`src/rtl/reg_file_pkg.sv`:
```
// Shared types and default sizes for the register file and its write-port driver.
package reg_file_pkg;

    localparam int REG_WIDTH_DEF  = 32;
    localparam int ADDR_WIDTH_DEF = 4;

    typedef enum logic {INIT, RUN} wb_state_e;
    typedef enum logic {CH_ALU, CH_MEM} wb_chan_e;

endpackage

```
`src/rtl/wb_rr_arb2.sv`:
```
// Two-requester round-robin arbiter; bit 0 is the ALU, bit 1 the load unit.
module wb_rr_arb2
    import reg_file_pkg::*;
(
    input  logic       i_clk,
    input  logic       i_rst_n,
    input  logic [1:0] i_req,
    input  logic       i_en,
    output logic [1:0] o_gnt
);

    wb_chan_e prio;

    always_comb begin
        o_gnt = 2'b00;
        if (i_en) begin
            case (i_req)
                2'b01:   o_gnt = 2'b01;
                2'b10:   o_gnt = 2'b10;
                2'b11:   o_gnt = (prio == CH_ALU) ? 2'b01 : 2'b10;
                default: o_gnt = 2'b00;
            endcase
        end
    end

    // The loser of any grant gets priority next time; idle cycles leave it alone.
    always_ff @(posedge i_clk or negedge i_rst_n) begin
        if (!i_rst_n) begin
            prio <= CH_ALU;
        end else if (o_gnt != 2'b00) begin
            prio <= o_gnt[0] ? CH_MEM : CH_ALU;
        end
    end

endmodule

```
`src/rtl/reg_file_writer.sv`:
```
// Single write-port driver for reg_file: zero sweep after reset, then
// round-robin writeback from the ALU and load unit, one registered write per cycle.
module reg_file_writer
    import reg_file_pkg::*;
#(
    parameter int REG_WIDTH          = REG_WIDTH_DEF,
    parameter int ADDR_WIDTH         = ADDR_WIDTH_DEF,
    parameter bit ZERO_REG_HARDWIRED = 1'b1
) (
    input  logic                  i_clk,
    input  logic                  i_rst_n,
    input  logic                  i_alu_valid,
    output logic                  o_alu_ready,
    input  logic [ADDR_WIDTH-1:0] i_alu_addr,
    input  logic [REG_WIDTH-1:0]  i_alu_val,
    input  logic                  i_mem_valid,
    output logic                  o_mem_ready,
    input  logic [ADDR_WIDTH-1:0] i_mem_addr,
    input  logic [REG_WIDTH-1:0]  i_mem_val,
    output logic [ADDR_WIDTH-1:0] o_reg_addr_w,
    output logic [REG_WIDTH-1:0]  o_reg_val_w,
    output logic                  o_write_en,
    output logic                  o_init_done
);

    localparam int NUM_REGS = 1 << ADDR_WIDTH;
    localparam logic [ADDR_WIDTH-1:0] LAST_ADDR = ADDR_WIDTH'(NUM_REGS - 1);

    wb_state_e             state;
    logic [ADDR_WIDTH-1:0] sweep_cnt;
    logic [1:0]            gnt;
    logic                  init_done_r;
    logic [ADDR_WIDTH-1:0] wr_addr_p1;
    logic [REG_WIDTH-1:0]  wr_val_p1;
    logic                  vld_p1;

    // A runtime write to register 0 is swallowed when it is hardwired.
    function automatic logic write_kept(input logic [ADDR_WIDTH-1:0] addr);
        return !(ZERO_REG_HARDWIRED && (addr == '0));
    endfunction

    wb_rr_arb2 u_arb (
        .i_clk   (i_clk),
        .i_rst_n (i_rst_n),
        .i_req   ({i_mem_valid, i_alu_valid}),
        .i_en    (state == RUN),
        .o_gnt   (gnt)
    );

    assign o_alu_ready = gnt[0];
    assign o_mem_ready = gnt[1];

    // p0 -> p1: accepted request (or sweep entry) becomes the registered write.
    always_ff @(posedge i_clk or negedge i_rst_n) begin
        if (!i_rst_n) begin
            state       <= INIT;
            sweep_cnt   <= '0;
            init_done_r <= 1'b0;
            wr_addr_p1  <= '0;
            wr_val_p1   <= '0;
            vld_p1      <= 1'b0;
        end else begin
            case (state)
                INIT: begin
                    vld_p1     <= 1'b1;
                    wr_addr_p1 <= sweep_cnt;
                    wr_val_p1  <= '0;
                    if (sweep_cnt == LAST_ADDR) begin
                        state       <= RUN;
                        init_done_r <= 1'b1;
                    end else begin
                        sweep_cnt <= sweep_cnt + 1'b1;
                    end
                end
                RUN: begin
                    if (gnt[0]) begin
                        wr_addr_p1 <= i_alu_addr;
                        wr_val_p1  <= i_alu_val;
                        vld_p1     <= write_kept(i_alu_addr);
                    end else if (gnt[1]) begin
                        wr_addr_p1 <= i_mem_addr;
                        wr_val_p1  <= i_mem_val;
                        vld_p1     <= write_kept(i_mem_addr);
                    end else begin
                        vld_p1 <= 1'b0;
                    end
                end
                default: begin
                    state <= INIT;
                end
            endcase
        end
    end

    assign o_reg_addr_w = wr_addr_p1;
    assign o_reg_val_w  = wr_val_p1;
    assign o_write_en   = vld_p1;
    assign o_init_done  = init_done_r;

endmodule

```
`config.mk`:
```
export PLATFORM = ihp-sg13g2
export DESIGN_NAME = reg_file_writer
export DESIGN_NICKNAME = d
export VERILOG_FILES = /design/src/rtl/reg_file_pkg.sv /design/src/rtl/wb_rr_arb2.sv /design/src/rtl/reg_file_writer.sv
export SDC_FILE = /design/constraint.sdc
export NUM_CORES = 1
export LEC_CHECK = 0
export ABC_AREA = 1
export BUFFER_PORTS_ARGS = -buffer_cell sg13g2_buf_2
export CAP_MARGIN = 20
export CORE_MARGIN = 17
export CORE_UTILIZATION = 28
export CTS_BUF_LIST = sg13g2_buf_4 sg13g2_buf_8 sg13g2_buf_16
export DETAILED_ROUTE_END_ITERATION = 6
export SLEW_MARGIN = 20
export SYNTH_ARGS = -nofsm -noshare
export SYNTH_HDL_FRONTEND = slang
export SYNTH_HIERARCHICAL = 1
export SYNTH_SLANG_ARGS = --single-unit
```
`constraint.sdc`:
```
create_clock -name i_clk -period 1.3 [get_ports i_clk]
set_input_delay 0.26 -clock i_clk [delete_from_list [all_inputs] [get_ports i_clk]]
set_output_delay 0.26 -clock i_clk [all_outputs]
set_load 0.01 [all_outputs]
```
# Word-level counts from Yosys, hierarchy flattened
# Index checks and enable logic that the tools add are counted.
# classes
add_sub_neg	1
eq_ne	5
muxes	15
bitwise	2
n_reduce_logical	7
# ops
op	n
two-way mux 32 bit	2
one-hot mux 32 bit (2 select lines)	1
zero test 4 bit	2
two-way mux 4 bit	2
one-hot mux 4 bit (2 select lines)	1
one-hot mux 2 bit (3 select lines)	1
two-way mux 1 bit	5
adder 4 x 1 -> 4 bit, second input constant	1
equality test 2 bit, second input constant	2
equality test 4 bit, second input constant	1
two-way mux 2 bit	2
AND reduction 2 bit	2
!= test 3 x 1 -> 1 bit, second input constant	1
equality test 2 x 1 -> 1 bit, second input constant	1
zero test 1 bit	2
inverter 1 bit	2
one-hot mux 1 bit (2 select lines)	1
nonzero test 2 bit	1
# word_totals
regBits	44
inputBits	76
output_inout_bits	40
word_cells	37

# Longest topological paths before layout
# Gate-level depths: netlist of run 1.
# depth
ltp_word	6
mapped_depth	9
ltp_nobuf	8

# Modules after synthesis
# The synthesis of run 1 kept the hierarchy.
# modules_own_cells
module	instances	cells_per_inst	area_per_inst_um2	seq_area_each_um2
reg_file_writer	1	307	4721.0	2106.5
wb_rr_arb2	1	9	119.8	49.0

# Worst setup path before layout of run 1
# No wires, ideal clock.
# synth_path
kind	register to register
from	register state
to	register wr_val_p1[24] (netlist: o_reg_val_w[24])
arrival_time_ps	1083
setup_slack_ps	101
stages_incl_launch_ff	10
path_buffers	1
period_less_slack_ps	1199
cell_sequence	dfrbpq_1 nand2_1 a21oi_1 nand2_1 inv_4 buf_8 nand2_1 nand2_2 nand2_2 nand2_2
# synth_between
elab_chain_len	3
elab_cells_between_ends	5
# synth_rtl
item	line_no	rtl
start, declared	reg_file_writer.sv:29	wb_state_e state;
start signal, assigned	reg_file_writer.sv:56	state <= INIT;
start signal, assigned	reg_file_writer.sv:69	state <= RUN;
start signal, assigned	reg_file_writer.sv:89	state <= INIT;
two-way mux 2 bit *	wb_rr_arb2.sv:16	if (i_en) begin
named net o_alu_ready	reg_file_writer.sv:13	output logic o_alu_ready,
two-way mux 32 bit	reg_file_writer.sv:76	if (gnt[0]) begin
one-hot mux 32 bit (2 select lines)	reg_file_writer.sv:63	case (state)
end signal, assigned	reg_file_writer.sv:78	wr_val_p1 <= i_alu_val;
end signal, assigned	reg_file_writer.sv:82	wr_val_p1 <= i_mem_val;
end, declared	reg_file_writer.sv:34	logic [REG_WIDTH-1:0] wr_val_p1;
# The timed path passes the listed nets; every way through them passes the cells marked *.
# A chain may end at the register's enable or synchronous reset.

# Final worst setup path of run 1
# layout_path
from	register state
to	output port o_mem_ready
# layout_between
elab_chain_len	1
# layout_rtl
item	line_no	rtl
two-way mux 2 bit	wb_rr_arb2.sv:16	
end, declared	reg_file_writer.sv:17	output logic o_mem_ready,
# No other way between the ends.

==> results of run 1 <==
[layer usage]
metal	wire length [µm]	GRT usage (%)	vias to the layer above
Metal4	38	0	0
Metal1	-	-	1297
Metal2	5920	13.4	1049
Metal5	0	0	-
Metal3	5240	9.58	12
[sequential cells by signal, summed over array words and instances (netlist names)]
signal	flops
o_reg_val_w	32
state	1
o_write_en	1
sweep_cnt	4
u_arb/prio	1
o_init_done	1
o_reg_addr_w	4
[worst min-delay path, cell delays in order]
cell and delay [ns]:
buf_2 0.07, nand3_1 0.04, nand2_1 0.04
[worst paths after layout]
kind,cells after the start,slack (ns),to,startpoint
min reg2reg,1,0.30,o_init_done,o_init_done
max in group asynchronous,3,0.67,o_reg_val_w[24],i_rst_n
min,3,0.21,u_arb/prio,i_alu_valid
max,4,0.14,o_mem_ready,state
min in group asynchronous,1,0.27,state,i_rst_n
max reg2reg,7,0.14,o_reg_val_w[3],u_arb/prio
[cells in the mapped netlist]
cell type | n | area (µm²)
inv_8 | 1 | 18.1
o21ai_1 | 4 | 36.3
xor2_1 | 1 | 14.5
buf_8 | 13 | 307
inv_2 | 1 | 7.26
a21o_1 | 1 | 12.7
dfrbpq_1 | 44 | 2160
a21oi_2 | 1 | 14.5
nand3_1 | 5 | 45.4
inv_4 | 2 | 21.8
a21oi_1 | 5 | 45.4
nand2_2 | 115 | 1250
nor3_1 | 2 | 18.1
nand2_1 | 100 | 726
nand2b_1 | 1 | 9.07
nor2b_1 | 1 | 9.07
inv_1 | 4 | 21.8
nor2_1 | 11 | 79.8
nand2b_2 | 1 | 14.5
a22oi_1 | 1 | 10.8
nor2_2 | 2 | 21.8
[layout make-up]
| type | instances | area, µm² |
|---|---|---|
| clock inverters | 4 | 21.8 |
| flip-flops and latches | 44 | 2160 |
| multi-input cells | 251 | 2320 |
| fillers | 1133 | 10800 |
| repair buffers | 149 | 1380 |
| clock buffers | 9 | 131 |
| inverters | 8 | 68.9 |
[per-stage QoR]
stage / hold WS, ns / instance area, µm² / setup WS [ns]
floorplan: 0.277 / 4840 / 0.101
global placement: 0.278 / 5900 / 0.0458
detailed placement: 0.277 / 5900 / -0.0189
CTS: 0.194 / 6050 / 0.0168
global route: 0.186 / 6080 / 0.0339
finish: 0.208 / 6080 / 0.135
[cells by family after synthesis]
family / Yosys count / share of synthesized area [%]
AND/OR/NAND/NOR: 238 / 44.9
buffers and inverters: 21 / 7.76
XOR/XNOR: 1 / 0.300
AO/OA/AOI/OAI: 12 / 2.47
flip-flops: 44 / 44.5
[what timing repair did]
action	in CTS	in global routing
setup buffers	0	0
gates resized for setup	0	8
endpoints found under the setup margin	0	30
[power by group]
| part | switching, µW | internal, µW | total, µW |
|---|---|---|---|
| sequential | 65.6 | 2030 | 2100 |
| clock | 307 | 264 | 571 |
| combinational | 396 | 337 | 733 |
| total | 769 | 2630 | 3400 |
[cell usage in the layout, fill, tap and decap left out, drive strengths merged]
master and instances:
nand2 215, buf 158, dfrbpq 44, nor2 13, inv 12, a21oi 6, nand3 5, o21ai 4
nor3 2, nand2b 2, nor2b 1, a22oi 1, xor2 1, a21o 1
==> flow_summary.ini, run 1 <==
[cts]
htree_levels = 3
clock-sinks = 44
clock_latency_ns = 0.23
cts_buffers = 9
cts_buffer_depth = 2
ctsHoldBuffers = 0
path_clk_slew_ns = 0.05
cts-root-buf = buf_4
cts_tree = built

[synthesis]
synth_seq_cells = 44
syn-mean-instance-area_um2 = 15.3
synth_seq_area_share_pct = 44.5
synthesis.area_um2 = 4840
yosysWarningCount = 4
synth_nets = 392
synth_cells = 316
ys_types = 21

[power]
p_leak_uw = 0.706
total_power_uw = 3400
power_density_nw_per_um2 = 560
vdd_drop_max_uv = 7990

[die]
tapCellCount = 0
ios = 116
initial_core_util_pct = 28.7
die-area_um2 = 27400
fp.dieW_um = 165
core_um2 = 16800
rows = 34
die_height_um = 165

[flow_run]
drv_cap = 0

[global_routing]
first_global_vias = 2674
overflow = 0
grt_start_max_net_pins = 9
grt_usage_pct = 5.64
grt_pass1_wl_um = 17300
antenna_found_initial = 0

[sta]
finalHoldViolCount = 0
drv_fanout = 0
finalSetupTns_ns = 0
period_minus_slack_ns = 1.16
slew_viol_final = 0
fin_worst_skew_ns = 0.00276
relSlewSlack_pct = 91.4
finalCritPeriodShare_pct = 89.6
finalSetupViolCount = 0
tightest_slew_ns = 0.217
timing.fmax_mhz = 858
rsz0062_at_grt = no

[cells_and_area]
final_core_utilization_pct = 36.1
fin_cells = 465
antenna_cells = 0
synthToLayoutAreaGrowth_pct = 25.5
final_net_count = 539
drive_above_1_share_pct = 57.8

[placed_design]
hpwl_um = 9370
placedCellCount = 452
portBuffers = 115
gp_congestion = 0.528

[critical_path]
cp.arrival_ns = 0.90
required_ns = 1.04
crit_family = flip-flops
cp_slowest_cell = dfrbpq_2
end_kind = output port
crit_path_max_incr_delay_ns = 0.24
startpoint_type = register
critPathBufInv = 2
path_cells = nand2_2, a21oi_1, buf_1, buf_2
crit_type = register to output port
cp_max_fo = 6

[min_path]
hp-class = input port to register

[drt]
vias = 2358
post_drt_wl_per_cell_um = 24.1
drc = 0
drt_iter0_drc = 98
ant_nets = 0
drtPass1Iterations = 4
viasPerCell = 5.07
routed_wl_um = 11200

[run_status]
outcome = finished, final reports clean
Note: power is estimated with default switching activity, not from simulation.
==> inputs of run 2 (changes only) <==
GPL_TIMING_DRIVEN = 0   (was not set)
==> run 2 against run 1 <==
Hold slack improved by 0.0023 ns. Register-to-register slack worse by 0.06 ns. Clock skew increased by 0.0020 ns. Sequential cell count did not move. Core utilization is 2.5 points higher. Maximum frequency fell by 4.8%.
==> flow_summary.ini, run 2 (synthesis results as in run 1) <==
[cells_and_area]
final_cell_mix = nand2_2 (118), buf_2 (115), nand2_1 (97)
layout_commonest_cell = nand2_2
antenna_cells = 0
largest_reg_flops = 32
final_net_count = 551
nFillCells = 1106
synthToLayoutAreaGrowth_pct = 34.2
fin_cells = 477
fin_area_um2 = 6500
drive_above_1_share_pct = 59.1

[cts]
path_clk_slew_ns = 0.05
cts_tree = built
htree_levels = 3
cts_buffer_depth = 2
clock-sinks = 44
clock_latency_ns = 0.23
cts-root-buf = buf_4
ctsHoldBuffers = 0
cts_buffers = 9

[critical_path]
end_kind = register
startpoint_type = register
crit_path_max_incr_delay_ns = 0.21
required_ns = 1.42
crit_type = register to register
path_cells = buf_8, nand2_1, a21oi_2, nand2b_2, nor2_2, buf_8, buf_8, buf_8, buf_8, nand2_1, nand2_2
cp_slowest_cell = dfrbpq_2
cp.arrival_ns = 1.34
cp_common_cell = buf_8
cp_max_fo = 8

[die]
die-area_um2 = 27400
tapCellCount = 0
rows = 34
fp.dieW_um = 165
initial_core_util_pct = 28.7
die_height_um = 165
ios = 116
core_um2 = 16800

[drt]
vias = 2375
metal4_wirelength_um = 35
drc = 0
drtPass1Iterations = 4
ant_nets = 0
dr_wl_metal3_um = 5570
drt-metal2-wl_um = 6510
routed_wl_um = 12100
post_drt_wl_per_cell_um = 25.4
drt_iter0_drc = 54
viasPerCell = 4.98

[sta]
fin_worst_skew_ns = 0.00480
finalHoldViolCount = 0
tightest_slew_ns = 0.257
finalSetupViolCount = 0
period_minus_slack_ns = 1.22
timing.fmax_mhz = 817
timing.hold.ws_ns = 0.210
finalCritPeriodShare_pct = 94.2
rsz0062_at_grt = no
relSlewSlack_pct = 89.7
slew_viol_final = 0
drv_fanout = 0

[placed_design]
placedCellCount = 452
gp_congestion = 0.527
dpl_cell_area_um2 = 6040
hpwl_um = 9920
portBuffers = 115

[power]
p_leak_uw = 0.692
power_density_nw_per_um2 = 545
total_power_uw = 3540
vdd_drop_max_uv = 9930

[global_routing]
grt_start_max_net_pins = 9
grt_usage_pct = 6.07
first_global_vias = 2650
grt_pass1_wl_um = 18000
overflow = 0
antenna_found_initial = 0

[min_path]
hp-class = input port to register

[flow_run]
drv_cap = 0

[run_status]
outcome = finished, final reports clean
run 2: final cells by class:
type                       count  area, µm²  share of cell area [%]
clock inverter                 4       21.8                   0.335
buffer                        13        307                    4.72
inverter                       8       68.9                    1.06
clock buffer                   9        131                    2.01
sequential                    44       2160                    33.2
timing repair buffer         148       1480                    22.8
multi-input combinational    251       2330                    35.9
run 2: stage by stage:
step | setup WS, ns | utilization [%] | setup TNS (ns)
3_3_place_gp | -0.0471 | 34.9 | -1.11
6_report | 0.0760 | 38.6 | 0
5_1_grt | 0.00188 | 38.6 | 0
2_1_floorplan | 0.101 | - | 0
3_5_place_dp | -0.502 | 35.8 | -15.41
4_1_cts | 0.00115 | 37.7 | 0
run 2: timing repair:
action | in CTS | in global routing
endpoints found under the setup margin | 39 | 32
setup buffers | 6 | 6
gates resized for setup | 26 | 16
pin swaps | 1 | 1
run 2: final timing paths:
path                        startpoint              end  slack (ns)  depth (start not counted)
min reg2reg                o_init_done      o_init_done        0.29                          1
max reg2reg                      state  o_reg_val_w[25]        0.08                         11
max                              state  o_reg_val_w[25]        0.08                         11
max in group asynchronous      i_rst_n  o_reg_val_w[19]        0.55                          3
min in group asynchronous      i_rst_n            state        0.41                          2
min                        i_alu_valid       u_arb/prio        0.21                          3
run 2: where the power goes:
part	internal [µW]	switching [µW]	total, µW
logic	436	426	862
registers	2030	63.6	2090
clock network	264	324	589
run 2: critical path, delay by kind of cell (launching register included):
family	cells	cell delay (ns)
buffers and inverters	5	0.43
AO/OA/AOI/OAI	1	0.12
flip-flops	1	0.21
AND/OR/NAND/NOR	5	0.34
run 2: per-layer routing:
layer   vias up  share of wire, %  global-route usage (%)
Metal2     1043                54                    14.7
Metal3       11                46                    10.1
Metal4        0              0.29                       0
Metal5        -                 0                       0
Metal1     1321                 -                       -
==> inputs of run 3 (changes only) <==
ABC_AREA = not set   (was 1)
==> run 3 against run 2 <==
Core utilization up 0.33 points. Global-route usage decreased by 0.36 points. Register-to-register slack hardly changed. Largest power group unchanged. Setup slack better by 0.0052 ns. Critical path type unchanged.
==> flow_summary.ini, run 3 <==
[run_status]
outcome = finished, final reports clean

[drt]
drc = 0
ant_nets = 0
viasPerCell = 5.26
dr_wl_metal3_um = 4900
post_drt_wl_per_cell_um = 30.7
drt-metal2-wl_um = 5750
vias = 1826
drt_iter0_drc = 28
routed_wl_um = 10700
metal4_wirelength_um = 8
highest_layer = Metal4
drtPass1Iterations = 3

[synthesis]
synthMuxAreaShare_pct = 31.7
yosysWarningCount = 4
synth_seq_cells = 44
synth.top_cell.area_share_pct = 49.3
synthesis.area_um2 = 4370
yosysMostFrequentCell = mux2_1
synth_common_cells = mux2_1 (72), dfrbpq_1 (44), and2_1 (33)
synth_simple_gate_area_share_pct = 10.1
synth_area_leaders = dfrbpq_1 (49%), mux2_1 (30%), and2_1 (6.8%)
synth_nets = 269
synth_seq_area_share_pct = 49.3
ys_types = 21
synthFlopType = dfrbpq_1
syn-mean-instance-area_um2 = 22.7
synth_xor_xnor_area_share_pct = 0
synth_compound_area_share_pct = 2.20
synth_comb_area_leader = multiplexers
synth_cells = 193
yosysTopAreaCell = dfrbpq_1

[critical_path]
r2r_setup_slack_ns = 0.08
startpoint_type = register
cp_slowest_cell = dfrbpq_2
critPathBufInv = 5
path_cells = nand2_2, a21oi_2, buf_8, buf_16, buf_8, buf_16, buf_8, mux2_1, mux2_1, and2_1
required_ns = 1.43
timing.rr.start = state
r2r-end = o_reg_val_w[7]
end_kind = register
crit_type = register to register
cp_common_cell = buf_8
cp_max_fo = 8
crit_path_max_incr_delay_ns = 0.21
cp.arrival_ns = 1.34
r2r_cells = 10
crit_family = buffers and inverters

[sta]
relSlewSlack_pct = 90.1
timing.hold.ws_ns = 0.276
fin_worst_skew_ns = 0.00499
timing.fmax_mhz = 821
period_minus_slack_ns = 1.22
tightest_slew_ns = 0.249
rsz0062_at_grt = no
drv_fanout = 0
worst_slack_ns = 0.0813
finalHoldViolCount = 0
slew_viol_final = 0
finalCritPeriodShare_pct = 93.7
finalSetupViolCount = 0

[power]
vdd_drop_max_uv = 11300
power_density_nw_per_um2 = 589
p_leak_uw = 0.613

[cells_and_area]
nFillCells = 967
layout_commonest_cell = buf_2
drive_above_1_share_pct = 43.5
antenna_cells = 0
regArea_um2 = 2160
synthToLayoutAreaGrowth_pct = 33.8
final_net_count = 421
largest_reg_flops = 32
multiInputGateArea_um2 = 1940
final_cell_mix = buf_2 (122), mux2_1 (72), dfrbpq_1 (43)

[flow_run]
drv_cap = 0

[cts]
clock-sinks = 44
cts-root-buf = buf_4
clock_latency_ns = 0.23
cts_tree = built
cts_buffers = 9
ctsHoldBuffers = 0
cts_buffer_depth = 2
path_clk_slew_ns = 0.05
htree_levels = 3

[global_routing]
grt_start_max_net_pins = 9
first_global_vias = 2134
grt_pass1_wl_um = 15900
grt_usage_pct = 5.72
antenna_found_initial = 0
overflow = 0

[die]
initial_core_util_pct = 29.1
die_height_um = 159
rows = 32
core_um2 = 15000
ios = 116
tapCellCount = 0
die-area_um2 = 25300
fp.dieW_um = 159

[min_path]
holdPathStages = 3
hp-class = input port to register
hold_start = i_alu_valid
min_to = u_arb/prio

[placed_design]
dp_slack_ns = -0.591
portBuffers = 115
hpwl_um = 8550
gp_congestion = 0.538
-- run 3: routing by layer --
metal	GRT usage, %	vias to the layer above
Metal1	-	1013
Metal2	14.0	811
Metal5	0	-
Metal3	9.38	2
Metal4	0	0
-- run 3: cells by family (layout without fill, tap and decap cells) --
logic type             Yosys count  in the layout
DFF                             44             44
buffers and inverters           16            170
and+or+nand+nor                 48             48
AOI/OAI and AO/OA                9              9
muxes                           76             76
-- run 3: layout make-up --
type | count | share of cell area, %
plain buffers | 13 | 4.74
multi-input cells | 133 | 33.1
inverters | 3 | 0.279
flip-flops and latches | 44 | 36.9
clock inverters | 4 | 0.372
clock buffers | 9 | 2.23
repair buffers | 141 | 22.4
-- run 3: worst max path at each step --
| stage | cells after the start | startpoint | to | slack, ns |
|---|---|---|---|---|
| after global routing | 7 | state | o_mem_ready | 0.007 |
| after detailed placement | 10 | i_mem_valid | o_reg_val_w[7] | -0.59 |
| after floorplan | 7 | i_mem_valid | o_reg_val_w[0] | 0.13 |
| final | 10 | state | o_reg_val_w[7] | 0.08 |
| after global placement | 7 | i_mem_valid | o_reg_val_w[28] | 0.03 |
| after CTS | 8 | state | o_mem_ready | 0.009 |
-- run 3: report_power, final --
part	internal [µW]	switching (µW)	total, µW
registers	2000	58.3	2060
logic	516	279	795
clock network	264	322	587
total	2780	659	3440
-- run 3: tightest hold or removal path: stages --
cell	delay (ns)
buf_2	0.07
nand2_1	0.06
a22oi_1	0.08
-- run 3: what timing repair did --
item,4_1_cts,5_1_grt
gates resized for setup,14,4
pin swaps,0,1
setup endpoints to repair,34,16
setup buffers,5,3
-- run 3: metrics by stage --
step	TNS (ns)	total power, µW	area (µm²)	instances	utilization [%]
4_1_cts	0	3480	5800	345	38.5
5_1_grt	0	3610	5850	347	38.9
6_report	0	3440	5850	347	38.9
2_1_floorplan	0	2540	4370	193	-
3_5_place_dp	-11.64	2860	5560	327	36.9
3_3_place_gp	0	2830	5420	308	36.0
